### config.mk
export PLATFORM = ihp-sg13g2
export DESIGN_NAME = fb_write_ctrl
export DESIGN_NICKNAME = d
export VERILOG_FILES = /design/src/rtl/fb_pkg.sv /design/src/rtl/fb_write_ctrl_addr_gen.sv /design/src/rtl/fb_write_ctrl.sv
export SDC_FILE = /design/constraint.sdc
export NUM_CORES = 1
export LEC_CHECK = 0
export ABC_AREA = 0
export BUFFER_PORTS_ARGS = -buffer_cell sg13g2_buf_4
export CAP_MARGIN = 40
export CORE_MARGIN = 17
export CORE_UTILIZATION = 47
export CTS_CLUSTER_DIAMETER = 80
export DETAILED_ROUTE_END_ITERATION = 16
export PLACE_DENSITY = 0.74
export SLEW_MARGIN = 20
export SYNTH_ARGS = -nofsm -noshare
export SYNTH_HDL_FRONTEND = slang
export SYNTH_SLANG_ARGS = --single-unit
### constraint.sdc
create_clock -name clk -period 2.1 [get_ports clk]
set_clock_uncertainty 0.05 [all_clocks]
set_input_delay 0 -clock clk [delete_from_list [all_inputs] [get_ports clk]]
set_output_delay 0 -clock clk [all_outputs]
set_load 0.005 [all_outputs]
### src/rtl/fb_pkg.sv
// Framebuffer write-side package: geometry, opcodes, controller states and
// a bank-select decode helper shared by the write controller and its
// address generator.
package fb_pkg;

  localparam int FB_WIDTH     = 320;
  localparam int FB_HEIGHT    = 200;
  localparam int FB_ADDR_BITS = 14;
  localparam int FB_BANK_BITS = 2;
  localparam int FB_IDX_BITS  = FB_ADDR_BITS + FB_BANK_BITS;
  localparam int FB_X_BITS    = 9;
  localparam int FB_Y_BITS    = 8;
  localparam int FB_BANKS     = 1 << FB_BANK_BITS;

  localparam logic OP_PLOT = 1'b0;
  localparam logic OP_RECT = 1'b1;

  typedef enum logic [1:0] {
    IDLE  = 2'd0,
    WRITE = 2'd1,
    DONE  = 2'd2
  } fb_state_e;

  // One-hot decode of the bank field of a linear pixel index.
  function automatic logic [FB_BANKS-1:0] bank_onehot(input logic [FB_BANK_BITS-1:0] bank);
    logic [FB_BANKS-1:0] oh;
    oh = '0;
    oh[bank] = 1'b1;
    return oh;
  endfunction

endpackage

### src/rtl/fb_write_ctrl_addr_gen.sv
// Pixel address generator for rectangle fills.
// Owns the current pixel position (cur_x, cur_y) and the linear index
// idx = cur_y*WIDTH + cur_x. The multiply is done once at load; row
// advances afterwards are purely incremental.
// Ports:
//   clk_i, reset_i     clock and synchronous active-high reset
//   load_i             latch a new (validated) rectangle and seed idx
//   step_i             advance to the next pixel in row-major order
//   x0_i..y1_i         rectangle corners, inclusive (valid only with load_i)
//   idx_o              current linear pixel index
//   last_o             current pixel is the bottom-right corner
module fb_addr_gen
  import fb_pkg::*;
#(
  parameter int WIDTH = FB_WIDTH
) (
  input  logic                   clk_i,
  input  logic                   reset_i,
  input  logic                   load_i,
  input  logic                   step_i,
  input  logic [FB_X_BITS-1:0]   x0_i,
  input  logic [FB_Y_BITS-1:0]   y0_i,
  input  logic [FB_X_BITS-1:0]   x1_i,
  input  logic [FB_Y_BITS-1:0]   y1_i,
  output logic [FB_IDX_BITS-1:0] idx_o,
  output logic                   last_o
);

  localparam logic [FB_IDX_BITS-1:0] WIDTH_W = FB_IDX_BITS'(WIDTH);

  logic [FB_X_BITS-1:0]   x0_q, x0_d;
  logic [FB_X_BITS-1:0]   x1_q, x1_d;
  logic [FB_Y_BITS-1:0]   y1_q, y1_d;
  logic [FB_X_BITS-1:0]   cur_x_q, cur_x_d;
  logic [FB_Y_BITS-1:0]   cur_y_q, cur_y_d;
  logic [FB_IDX_BITS-1:0] idx_q, idx_d;
  // Distance from the last pixel of one row to the first of the next.
  logic [FB_IDX_BITS-1:0] row_adv_q, row_adv_d;

  // Next-state for position, index and the latched rectangle bounds.
  always_comb begin
    x0_d      = x0_q;
    x1_d      = x1_q;
    y1_d      = y1_q;
    cur_x_d   = cur_x_q;
    cur_y_d   = cur_y_q;
    idx_d     = idx_q;
    row_adv_d = row_adv_q;
    if (load_i) begin
      x0_d      = x0_i;
      x1_d      = x1_i;
      y1_d      = y1_i;
      cur_x_d   = x0_i;
      cur_y_d   = y0_i;
      idx_d     = ({{(FB_IDX_BITS-FB_Y_BITS){1'b0}}, y0_i} * WIDTH_W)
                + {{(FB_IDX_BITS-FB_X_BITS){1'b0}}, x0_i};
      row_adv_d = WIDTH_W - {{(FB_IDX_BITS-FB_X_BITS){1'b0}}, (x1_i - x0_i)};
    end else if (step_i) begin
      if (cur_x_q == x1_q) begin
        cur_x_d = x0_q;
        cur_y_d = cur_y_q + 8'd1;
        idx_d   = idx_q + row_adv_q;
      end else begin
        cur_x_d = cur_x_q + 9'd1;
        idx_d   = idx_q + 16'd1;
      end
    end else begin
      idx_d = idx_q;
    end
  end

  // Address generator state registers.
  always_ff @(posedge clk_i) begin
    if (reset_i) begin
      x0_q      <= '0;
      x1_q      <= '0;
      y1_q      <= '0;
      cur_x_q   <= '0;
      cur_y_q   <= '0;
      idx_q     <= '0;
      row_adv_q <= '0;
    end else begin
      x0_q      <= x0_d;
      x1_q      <= x1_d;
      y1_q      <= y1_d;
      cur_x_q   <= cur_x_d;
      cur_y_q   <= cur_y_d;
      idx_q     <= idx_d;
      row_adv_q <= row_adv_d;
    end
  end

  assign idx_o  = idx_q;
  assign last_o = (cur_x_q == x1_q) && (cur_y_q == y1_q);

endmodule

### src/rtl/fb_write_ctrl.sv
// Framebuffer write controller.
// Accepts PLOT / RECT-fill commands over valid/ready, validates them,
// and drives the write port of the four banked block RAMs with one
// pixel write per cycle in row-major order. With BLANK_ONLY=1 writes are
// held off whenever scan-out is in the visible area.
// Ports:
//   clk, reset                 clock, synchronous active-high reset
//   cmd_valid / cmd_ready      command handshake
//   cmd_op                     0 = PLOT (x0,y0), 1 = RECT (x0,y0)-(x1,y1)
//   cmd_x0..cmd_y1, cmd_color  command fields, latched on acceptance
//   vis_active                 scan-out visible-area flag (stall source)
//   ram_we, ram_addr, ram_din  one-hot bank write enable, address, data
//   busy, done, err            progress, completion pulse, reject pulse
module fb_write_ctrl
  import fb_pkg::*;
#(
  parameter int WIDTH      = FB_WIDTH,
  parameter int HEIGHT     = FB_HEIGHT,
  parameter bit BLANK_ONLY = 1'b0
) (
  input  logic                    clk,
  input  logic                    reset,
  input  logic                    cmd_valid,
  output logic                    cmd_ready,
  input  logic                    cmd_op,
  input  logic [FB_X_BITS-1:0]    cmd_x0,
  input  logic [FB_Y_BITS-1:0]    cmd_y0,
  input  logic [FB_X_BITS-1:0]    cmd_x1,
  input  logic [FB_Y_BITS-1:0]    cmd_y1,
  input  logic                    cmd_color,
  input  logic                    vis_active,
  output logic [FB_BANKS-1:0]     ram_we,
  output logic [FB_ADDR_BITS-1:0] ram_addr,
  output logic                    ram_din,
  output logic                    busy,
  output logic                    done,
  output logic                    err
);

  localparam logic [FB_X_BITS:0] WIDTH_L  = (FB_X_BITS+1)'(WIDTH);
  localparam logic [FB_Y_BITS:0] HEIGHT_L = (FB_Y_BITS+1)'(HEIGHT);

  fb_state_e state_q, state_d;
  logic      color_q, color_d;
  logic      done_q, done_d;
  logic      err_q, err_d;

  logic                   accept_s;
  logic                   bad_s;
  logic                   stall_s;
  logic                   load_s;
  logic                   step_s;
  logic                   last_s;
  logic [FB_X_BITS-1:0]   x1_eff_s;
  logic [FB_Y_BITS-1:0]   y1_eff_s;
  logic [FB_IDX_BITS-1:0] idx_s;

  assign cmd_ready = (state_q == IDLE) && !reset;
  assign accept_s  = cmd_valid && cmd_ready;
  // vis_active is used combinationally so the write enable drops in the
  // very cycle scan-out enters the visible area.
  assign stall_s   = BLANK_ONLY && vis_active;

  // PLOT folds into a 1x1 rectangle; range and ordering checks on the fields.
  always_comb begin
    x1_eff_s = cmd_x1;
    y1_eff_s = cmd_y1;
    if (cmd_op == OP_PLOT) begin
      x1_eff_s = cmd_x0;
      y1_eff_s = cmd_y0;
    end else begin
      x1_eff_s = cmd_x1;
      y1_eff_s = cmd_y1;
    end
    bad_s = ({1'b0, cmd_x0}   >= WIDTH_L)
          | ({1'b0, x1_eff_s} >= WIDTH_L)
          | ({1'b0, cmd_y0}   >= HEIGHT_L)
          | ({1'b0, y1_eff_s} >= HEIGHT_L)
          | (cmd_x0 > x1_eff_s)
          | (cmd_y0 > y1_eff_s);
  end

  // Controller next-state, generator control and completion flags.
  always_comb begin
    state_d = state_q;
    color_d = color_q;
    done_d  = 1'b0;
    err_d   = 1'b0;
    load_s  = 1'b0;
    step_s  = 1'b0;
    case (state_q)
      IDLE: begin
        if (accept_s) begin
          if (bad_s) begin
            // Rejected commands finish immediately and never leave IDLE.
            done_d = 1'b1;
            err_d  = 1'b1;
          end else begin
            state_d = WRITE;
            load_s  = 1'b1;
            color_d = cmd_color;
          end
        end else begin
          state_d = IDLE;
        end
      end
      WRITE: begin
        if (stall_s) begin
          state_d = WRITE;
        end else if (last_s) begin
          state_d = DONE;
          done_d  = 1'b1;
        end else begin
          step_s = 1'b1;
        end
      end
      DONE: begin
        state_d = IDLE;
      end
      default: begin
        state_d = IDLE;
      end
    endcase
  end

  // Controller state and registered status/data outputs.
  always_ff @(posedge clk) begin
    if (reset) begin
      state_q <= IDLE;
      color_q <= 1'b0;
      done_q  <= 1'b0;
      err_q   <= 1'b0;
    end else begin
      state_q <= state_d;
      color_q <= color_d;
      done_q  <= done_d;
      err_q   <= err_d;
    end
  end

  fb_addr_gen #(
    .WIDTH (WIDTH)
  ) u_addr_gen (
    .clk_i   (clk),
    .reset_i (reset),
    .load_i  (load_s),
    .step_i  (step_s),
    .x0_i    (cmd_x0),
    .y0_i    (cmd_y0),
    .x1_i    (x1_eff_s),
    .y1_i    (y1_eff_s),
    .idx_o   (idx_s),
    .last_o  (last_s)
  );

  // Write enable: one bank selected by the top index bits, only while
  // writing and not stalled.
  always_comb begin
    ram_we = '0;
    if ((state_q == WRITE) && !stall_s) begin
      ram_we = bank_onehot(idx_s[FB_IDX_BITS-1:FB_ADDR_BITS]);
    end else begin
      ram_we = '0;
    end
  end

  assign ram_addr = idx_s[FB_ADDR_BITS-1:0];
  assign ram_din  = color_q;
  assign busy     = (state_q == WRITE);
  assign done     = done_q;
  assign err      = err_q;

endmodule

==> run metrics, run 1 <==
syn avg cell area=12.6 um2; Die Wd=194 um; initial antenna violation count=0; post-route insts no fill=1,209; reg-to-reg endpoint=u_addr_gen.idx_o[15]; Synth Cell Area=0.0121 mm2; synthesized instance count=957; failing checks=max-fanout violations, negative setup slack; outcome=finished with violations; final hold slack=0.0128 ns; Worst R2R Start=u_addr_gen.cur_x_q[6]; flops & latches, synth=74; clk root buf=buf_8; Worst-Skew Late Latency=0.30 ns; total gr overflow=0; clock slew at reported path FFs=0.03 ns; CORE AREA=0.0248 mm2; Top FF cell, synth=dfrbpq_1; sequential area share after synthesis=30.0%; most used cell, CP=buf_2; Die Y-Extent=194 um; antenna cells=0; vias in the first global route=7,001; PortBufs=61; Rows=41; Crit path largest cell delay=0.24 ns; Slew Limit Fails=0; area grow syn2layout=28.1%; Global Route Usage Sum=9.93%; r2r worst-path depth=14; final setup violating endpoints=6; min Tclk post-route=2.15 ns; die area=0.0377 mm2; CP required=2.20 ns; cts bufs inserted=17; Critical Path AT=2.25 ns; Fmax=0.465 GHz; Max Fanout on Critical Path=4; final hold vios=0; HP Class=in -> reg; Netlist cell types=38; Post-Route Utilization=62.4%; max-cap viol count=0; crit path kind=reg -> reg; clock sinks=74; max-fanout violation count=1; Setup crit end=u_addr_gen.idx_o[15]; TritonCTS clock tree=done; CP cell instances=xnor2_1 -> nand3_1 -> buf_2 -> nor4_2 -> a221oi_1 -> buf_2 -> buf_2 -> nor4_2 -> o21ai_1 -> or4_2 -> a21oi_2 -> a22oi_1 -> xor2_1 -> a221oi_1; H-tree Lvls=4; # IOs=63; Antenna Nets Post-Route=0; Startpoint Class=flip-flop; DRC Markers=0; placed cell count=1,114; worst vdd ir=16.9 mV; n_taps=0; share of layout cells above drive strength 1=12.7%; Slew HR=87.4%; Initial Util=48.7%; final worst slack=-0.0512 ns; Design Power=0.00467 W; global-route wire length before repair=43.6 mm; Via Count=7,321; flop-to-flop setup slack=-0.05 ns; largest net degree at the start of global routing=17; gpl congestion=0.491; drt first pass iters=5; worst setup path start=u_addr_gen.cur_x_q[6]; routed vias/inst=6.06; Final Net Count=1,245; WL final=28.2 mm; Lkg Pwr=672 nW; synth warn=1; wire per inst=23.3 um; RSZ-0062 raised after global routing=yes; Max clock buf depth=2; CP max stage cell=or4_2; pwr dens=302 mW/mm2; DRT iter0 DRCs=445; Worst Tran Pin Value=0.316 ns; Critical Path End Type=flip-flop; Final period util=102%; HPWL after DPL=22.0 mm
-- through the flow --
| stage | worst slack [ns] | setup TNS [ns] | instance area, um2 |
|---|---|---|---|
| after floorplan | 0.0683 | 0 | 12600 |
| after global placement | 0.0450 | 0 | 13600 |
| after detailed placement | -0.0500 | -0.0790 | 13600 |
| after CTS | -0.0190 | -0.0253 | 14900 |
| after global routing | -0.204 | -1.51 | 15500 |
| final | -0.0512 | -0.172 | 15500 |
-- flip-flops by register name (all words and copies together) (netlist names) --
name                  count
u_addr_gen.x1_q           9
u_addr_gen.row_adv_q     10
state_q                   2
u_addr_gen.y1_q           8
u_addr_gen.cur_y_q        8
done                      1
u_addr_gen.idx_o         16
u_addr_gen.x0_q           9
u_addr_gen.cur_x_q        9
ram_din                   1
err                       1
-- power by group --
group | switching [W] | internal, W
Sequential | 0.0000457 | 0.00201
Clock | 0.000494 | 0.00115
Combinational | 0.000547 | 0.000430
Total | 0.00109 | 0.00358
-- area by class of cell --
cell class / count / area (um2)
inverters: 36 / 196
clock buffers: 17 / 749
multi-input cells: 742 / 7450
repair buffers: 260 / 2860
flip-flops and latches: 74 / 3630
clock inverters: 6 / 32.7
fillers: 1342 / 9310
tie cells: 74 / 537
-- synthesized netlist by cell type (17+ instances only) --
master	count	area [um2]
a21o_1	18	229
a21oi_1	81	735
a221oi_1	17	247
a22oi_1	26	282
and2_1	19	172
buf_1	68	494
buf_2	24	218
dfrbpq_1	74	3630
inv_1	36	196
nand2_1	99	719
nand2b_1	18	163
nand3_1	36	327
nor2_1	115	835
nor3_1	50	454
o21ai_1	91	826
xnor2_1	60	871
-- worst max-delay path, delay by kind of cell, from the launching register on --
kind / cells / cell delay, ns
AO/OA/AOI/OAI: 5 / 0.54
XOR/XNOR: 2 / 0.22
buffers and inverters: 3 / 0.31
flip-flops: 1 / 0.21
AND/OR/NAND/NOR: 4 / 0.67
-- layout by cell type, fill, tap and decap left out, types with 7 or more instances in the layout --
| cell | count |
|---|---|
| a21o_1 | 18 |
| a21oi_1 | 74 |
| a21oi_2 | 11 |
| a221oi_1 | 17 |
| a22oi_1 | 26 |
| and2_1 | 18 |
| buf_1 | 136 |
| buf_16 | 17 |
| buf_2 | 19 |
| buf_4 | 61 |
| buf_8 | 12 |
| dfrbpq_1 | 71 |
| dlygate4sd3_1 | 28 |
| inv_1 | 42 |
| mux2_1 | 12 |
| nand2_1 | 98 |
| nand2b_1 | 16 |
| nand3_1 | 36 |
| nand3b_1 | 7 |
| nand4_1 | 13 |
| nor2_1 | 111 |
| nor2b_1 | 16 |
| nor3_1 | 46 |
| o21ai_1 | 91 |
| tiehi | 74 |
| xnor2_1 | 60 |
| xor2_1 | 13 |
-- layer usage --
layer   global-route usage (%)  wire length (um)
Metal3                    15.6             12000
Metal2                    24.8             14400
Metal4                   0.331              1700
Metal5                       0                40
-- logic make-up (layout without fill, tap and decap cells) --
kind of cell / Yosys count / count (layout) / share of synthesized area (%)
simple gates: 420 / 420 / 30.5
compound gates: 237 / 237 / 19.7
buf+inv: 140 / 319 / 9.18
flops: 74 / 74 / 30.0
xor+xnor: 73 / 73 / 8.78
mux: 12 / 12 / 1.80
other cells: 1 / 74 / 0.0601
-- worst min-delay path by stage --
stage                    from                     to  cells after the start
finish              cmd_y0[3]  u_addr_gen.cur_y_q[3]                      4
global route        cmd_y0[3]  u_addr_gen.cur_y_q[3]                      4
CTS                 cmd_y0[3]  u_addr_gen.cur_y_q[3]                      4
detailed placement  cmd_color                ram_din                      3
global placement    cmd_color                ram_din                      3
floorplan           cmd_color                ram_din                      2
-- what timing repair did --
action,CTS,global route
hold buffers,32,0
pin swaps,3,38
setup buffers,2,41
endpoints found under the hold margin,43,0
gates resized for setup,3,50
setup endpoints to repair,6,71
No activity file was read; power rests on OpenSTA's default activity.
==> run 2: changes to the inputs <==
--- a/config.mk
+++ b/config.mk
@@ -12,7 +12,9 @@
 export CORE_UTILIZATION = 47
 export CTS_CLUSTER_DIAMETER = 80
 export DETAILED_ROUTE_END_ITERATION = 16
+export HOLD_SLACK_MARGIN = 0.15
 export PLACE_DENSITY = 0.74
+export REMOVE_ABC_BUFFERS = 1
 export SLEW_MARGIN = 20
 export SYNTH_ARGS = -nofsm -noshare
 export SYNTH_HDL_FRONTEND = slang
==> run 2 against run 1 <==
Critical path depth increased by 1. Combinational power rose by 5%. Fmax shrank 1.5%. Largest cell class unchanged. Die area unchanged. Cell count is the same. Sequential share of layout area shrank 0.27 points. Setup slack got worse by 0.033 ns. The flow still finishes with violations (max-fanout violations, negative setup slack). Register-to-register slack lost 0.03 ns. Hold slack better by 0.18 ns.
==> run metrics, run 2 (synthesis gave the netlist of run 1 again) <==
initial antenna violation count=0; Metal3 GRT Util=15.8%; routed vias/inst=6.06; Antenna Nets Post-Route=0; worst hold stages=5; Critical Path AT=2.31 ns; HPWL after DPL=21.6 mm; share of layout cells above drive strength 1=13.9%; crit path kind=reg -> reg; DRT iter0 DRCs=717; Final period util=104%; max reg flops=16; antenna cells=0; final hold vios=0; CP max stage cell=dfrbpq_1; Final Net Count=1,245; global-route wire length before repair=44.9 mm; area grow syn2layout=29.7%; Die Wd=194 um; Via Count=7,323; CP cell instances=xnor2_1 -> nand4_1 -> buf_2 -> nor4_2 -> a221oi_1 -> buf_2 -> nor4_2 -> o21ai_1 -> buf_2 -> nor4_2 -> nor4_2 -> buf_1 -> or3_2 -> a21o_1 -> a21oi_2; commonest cells after routing, fill and taps aside=110 x nor2_1, 107 x buf_1, 98 x nand2_1, 91 x o21ai_1; Fmax=0.458 GHz; total gr overflow=0; Crit path largest cell delay=0.19 ns; Max Fanout on Critical Path=5; max-cap viol count=0; PortBufs=61; pwr dens=302 mW/mm2; Design Power=0.00472 W; Worst-Skew Late Latency=0.30 ns; cts bufs inserted=17; DRC Markers=0; Max clock buf depth=2; NetSw=0.00110 W; clock sinks=74; final setup violating endpoints=7; min Tclk post-route=2.18 ns; flop-to-flop setup slack=-0.08 ns; Post-Route Utilization=63.2%; Die Y-Extent=194 um; wire per inst=23.8 um; Initial Util=48.7%; max-fanout violation count=1; Seq pwr share=43.5%; RSZ-0062 raised after global routing=yes; WL final=28.8 mm; Switching Share=23.4%; failing checks=max-fanout violations, negative setup slack; Rows=41; CORE AREA=0.0248 mm2; most common cell after layout, fill and taps aside=nor2_1; clock slew at reported path FFs=0.03 ns; TritonCTS clock tree=done; most used cell, CP=nor4_2; n_taps=0; logic gate share of total power=21.7%; final worst slack=-0.0843 ns; worst vdd ir=9.91 mV; H-tree Lvls=4; CP required=2.22 ns; # IOs=63; outcome=finished with violations; clk root buf=buf_8; Critical Path End Type=flip-flop; Startpoint Class=flip-flop; r2r worst-path depth=15; gpl congestion=0.477; grt Metal4 use=0.0709%; Slew HR=88.9%; HP Class=in -> reg; gr busiest metal=Metal2; Global Route Usage Sum=10.2%; Worst Tran Pin Value=0.279 ns; clock power share=34.8%; die area=0.0377 mm2; largest net degree at the start of global routing=17; vias in the first global route=7,013; GR Util Metal2=26.1%; Slew Limit Fails=0; drt first pass iters=5; Internal=0.00362 W; Lkg Pwr=675 nW
[run 2: cell count changes in the layout (fill, tap and decap cells not counted), moves of 2 or more]
cell,before,now
buf_2,19,25
dfrbpq_2,3,5
inv_2,0,2
dlygate4sd2_1,4,1
nand2b_2,2,0
dlygate4sd3_1,28,51
inv_1,42,39
buf_4,61,66
buf_1,136,107
nand2b_1,16,18
dfrbpq_1,71,69
[run 2: area by class of cell]
| cell class | instances | area (um2) |
|---|---|---|
| multi-input cells | 742 | 7450 |
| inverters | 36 | 205 |
| flip-flops and latches | 74 | 3630 |
| clock buffers | 17 | 749 |
| tie cells | 74 | 537 |
| fillers | 1278 | 9120 |
| clock inverters | 6 | 32.7 |
| repair buffers | 260 | 3040 |
[run 2: worst paths after layout]
check | start | endpoint
worst max-delay path | u_addr_gen.cur_x_q[2] | u_addr_gen.idx_o[13]
worst min-delay path | cmd_y0[6] | u_addr_gen.cur_y_q[6]
worst max register to register | u_addr_gen.cur_x_q[2] | u_addr_gen.idx_o[13]
worst min register to register | u_addr_gen.x0_q[8] | u_addr_gen.x0_q[8]
[run 2: power groups by stage]
| stage | Sequential, W | Clock, W | Combinational, W |
|---|---|---|---|
| after global routing | 0.00206 | 0.00172 | 0.00111 |
| after floorplan | 0.00207 | 0 | 0.000465 |
| final | 0.00205 | 0.00164 | 0.00103 |
| after global placement | 0.00207 | 0 | 0.000840 |
| after detailed placement | 0.00207 | 0 | 0.000849 |
| after CTS | 0.00205 | 0.00166 | 0.000932 |
[run 2: metrics by stage]
stage                     hold slack, ns  setup WS [ns]  std cells  area, um2  setup TNS (ns)
after floorplan                  -0.0125         -0.886        926      11700          -39.64
after global placement             0.122         0.0284       1111      13600               0
after detailed placement           0.130        -0.0516       1111      13600          -0.249
after CTS                          0.153        0.00275       1190      15300               0
after global routing               0.182         -0.209       1209      15700           -2.80
final                              0.195        -0.0843       1209      15700          -0.247
[run 2: metal layers]
| layer | vias to the layer above | routed length, um |
|---|---|---|
| Metal5 | - | 24 |
| Metal1 | 3750 | - |
| Metal2 | 3298 | 15200 |
| Metal3 | 267 | 12100 |
| Metal4 | 8 | 1410 |
[run 2: worst max-delay path, delay by kind of cell (launching register included)]
kind | cells | cell delay, ns
simple gates | 6 | 0.90
buf+inv | 4 | 0.44
compound gates | 4 | 0.38
flops | 1 | 0.19
xor+xnor | 1 | 0.09
[run 2: timing repair]
item | in CTS | in global routing
hold buffers | 53 | 0
setup buffers | 3 | 21
cloned | 0 | 0
pin swaps | 2 | 46
endpoints found under the hold margin | 66 | 0
endpoints found under the setup margin | 8 | 62
gates resized for setup | 2 | 53
==> run 3: changes to the inputs <==
--- a/config.mk
+++ b/config.mk
@@ -5,15 +5,15 @@
 export SDC_FILE = /design/constraint.sdc
 export NUM_CORES = 1
 export LEC_CHECK = 0
-export ABC_AREA = 0
+export ABC_AREA = 1
 export BUFFER_PORTS_ARGS = -buffer_cell sg13g2_buf_4
-export CAP_MARGIN = 40
 export CORE_MARGIN = 17
 export CORE_UTILIZATION = 47
 export CTS_CLUSTER_DIAMETER = 80
 export DETAILED_ROUTE_END_ITERATION = 16
+export GPL_TIMING_DRIVEN = 0
 export HOLD_SLACK_MARGIN = 0.15
-export PLACE_DENSITY = 0.74
+export PLACE_DENSITY = 0.75
 export REMOVE_ABC_BUFFERS = 1
 export SLEW_MARGIN = 20
 export SYNTH_ARGS = -nofsm -noshare
==> run 3 against run 2 <==
The run still ends with max-fanout violations, negative setup slack unresolved. Highest routed layer unchanged. Largest power group unchanged. Clock power rose by 2%. Fmax fell by 7.4%. Area after synthesis fell by 16%. Critical endpoint is now u_addr_gen.idx_o[9].
==> run metrics, run 3 <==
outcome=finished with violations; failing checks=max-fanout violations, negative setup slack; max reg flops=16; post-synth top area share=35.7%; top cells by count, synth=112 x a21oi_1, 100 x inv_1, 85 x nand2_1, 80 x o21ai_1, 74 x dfrbpq_1; count leader, synth=a21oi_1; sequential area share after synthesis=35.7%; max-cap viol count=0; HPWL after DPL=16.0 mm; die area=0.0327 mm2; number of buffers and inverters on the critical path=2; PortBufs=61; crit path kind=reg -> reg; total gr overflow=0; Top Family by Delay on Critical Path=simple AND/OR/NAND/NOR gates; logic gate share of total power=20.1%; Fmax=0.424 GHz; clock sinks=74; Critical Path End Type=flip-flop; GR Util Metal2=33.3%; Slew Limit Fails=0; clock power share=36.7%; most common cell after layout, fill and taps aside=buf_1; min Tclk post-route=2.36 ns; final setup violating endpoints=44; TritonCTS clock tree=done; syn avg cell area=13.0 um2; largest net degree at the start of global routing=17; RSZ-0062 raised after global routing=yes; Slew HR=87.4%; Metal3 GRT Util=16.0%; Crit path largest cell delay=0.21 ns; Max clock buf depth=2; Die Y-Extent=181 um; synth warn=1; worst vdd ir=6.20 mV; # IOs=63; Worst Tran Pin Value=0.316 ns; Switching Share=22.5%; drt first pass iters=5; Synth area leader=dfrbpq_1; CORE AREA=0.0210 mm2; clock slew at reported path FFs=0.03 ns; initial antenna violation count=0; Synth Cell Area=0.0101 mm2; most used cell, CP=nand2_2; max-fanout violation count=1; WL final=33.9 mm; Critical Path AT=2.45 ns; gpl congestion=0.470; HP Class=in -> reg; flops & latches, synth=74; synthesized instance count=781; routed vias/inst=6.34; Via Count=7,474; vias in the first global route=6,821; CP cell instances=xnor2_1 -> nor2b_2 -> nand2_2 -> nor2_2 -> buf_8 -> nand3_1 -> nor2b_2 -> nand2_2 -> nand2_2 -> nand2_2 -> nand2_2 -> buf_2 -> a21o_1 -> nand2_2 -> o21ai_1 -> nand2b_1 -> nand3_1 -> nand3_1 -> nand3b_1 -> a221oi_1; pwr dens=295 mW/mm2; Final period util=112%; Worst-Skew Late Latency=0.30 ns; wire per inst=28.7 um; final hold vios=0; Startpoint Class=flip-flop; grt Metal4 use=3.09%; Antenna Nets Post-Route=0; Final Net Count=1,215; n_taps=0; Initial Util=48.3%; final setup TNS=-4.08 ns; NetSw=0.00103 W; share of layout cells above drive strength 1=21.3%; Top FF cell, synth=dfrbpq_1; Max Fanout on Critical Path=4; CP required=2.20 ns; Internal=0.00355 W; commonest cells after routing, fill and taps aside=177 x buf_1, 101 x inv_1, 99 x a21oi_1, 80 x o21ai_1, 74 x tiehi; gr busiest metal=Metal2; # fillers=789; area grow syn2layout=53.3%; global-route wire length before repair=46.9 mm; Design Power=0.00458 W; Netlist cell types=34; clk root buf=buf_8; Global Route Usage Sum=12.5%; DRT iter0 DRCs=751; Rows=38; CP max stage cell=dfrbpq_2; Area contributors post-synth=dfrbpq_1 36%, a21oi_1 10%, o21ai_1 7.2%; Lkg Pwr=513 nW; cts bufs inserted=17; DP Worst Slack=-1.81 ns; Seq pwr share=43.2%; final worst slack=-0.259 ns; DRC Markers=0; H-tree Lvls=4; Die Wd=181 um; antenna cells=0
[run 3: cell count changes after synthesis, moves of 17 or more]
cell | before | now
a21oi_1 | 81 | 112
and2_1 | 19 | 2
buf_1 | 68 | 33
buf_2 | 24 | 6
inv_1 | 36 | 100
nor2_1 | 115 | 61
nor3_1 | 50 | 14
xnor2_1 | 60 | 38
xor2_1 | 13 | 31
[run 3: final cells by class]
cell class / instances / area, um2 / area share [%]
Timing Repair Buffer: 356 / 4440 / 28.5
Clock buffer: 17 / 749 / 4.82
Inverter: 107 / 655 / 4.21
Sequential cell: 74 / 3650 / 23.4
Clock inverter: 6 / 32.7 / 0.210
Tie cell: 74 / 537 / 3.45
Multi-Input combinational cell: 545 / 5500 / 35.4
[run 3: worst min-delay path, stage by stage]
cell and delay [ns]:
dlygate4sd3_1 0.36, buf_4 0.07, inv_1 0.03, a21oi_1 0.05
[run 3: repair_timing]
item / 4_1_cts / 5_1_grt
hold buffers: 55 / 0
setup buffers: 187 / 65
pin swaps: 33 / 72
hold endpoints to repair: 65 / 0
setup endpoints to repair: 69 / 70
resized for setup: 99 / 110
[run 3: routing by layer]
layer / routed length [um] / share of wire [%]
Metal2: 15600 / 46
Metal3: 12200 / 36
Metal4: 5960 / 18
Metal5: 132 / 0.39
[run 3: cell families after synthesis]
logic type | count (synthesis) | synth area share [%]
compound gates | 226 | 21.4
xor+xnor | 69 | 9.87
buf+inv | 161 | 12.2
flops | 74 | 35.7
other cells | 1 | 0.0715
simple gates | 250 | 20.7
[run 3: path summary, 6_finish.rpt]
check | end | from | slack [ns] | cells after the start
worst max-delay path | u_addr_gen.idx_o[9] | u_addr_gen.cur_x_q[1] | -0.26 | 20
worst min-delay path | ram_din | cmd_color | 0.20 | 4
worst min register to register | u_addr_gen.x1_q[2] | u_addr_gen.x1_q[2] | 0.25 | 2
worst max register to register | u_addr_gen.idx_o[9] | u_addr_gen.cur_x_q[1] | -0.26 | 20
[run 3: power by group through the flow]
stage                     combinational, W  clock, W  sequential (W)
after floorplan                   0.000325         0         0.00199
after global placement            0.000474         0         0.00199
after detailed placement          0.000508         0         0.00199
after CTS                         0.000736   0.00165         0.00198
after global routing              0.000974   0.00174         0.00198
final                             0.000922   0.00168         0.00198
[run 3: per-stage QoR]
stage / cells / area (um2) / utilization [%] / hold slack [ns]
floorplan: 800 / 10100 / - / -0.0189
global placement: 861 / 11000 / 52.1 / 0.120
detailed placement: 914 / 11300 / 53.9 / 0.127
CTS: 1168 / 14900 / 70.8 / 0.160
global route: 1179 / 15600 / 74.0 / 0.201
finish: 1179 / 15600 / 74.0 / 0.200
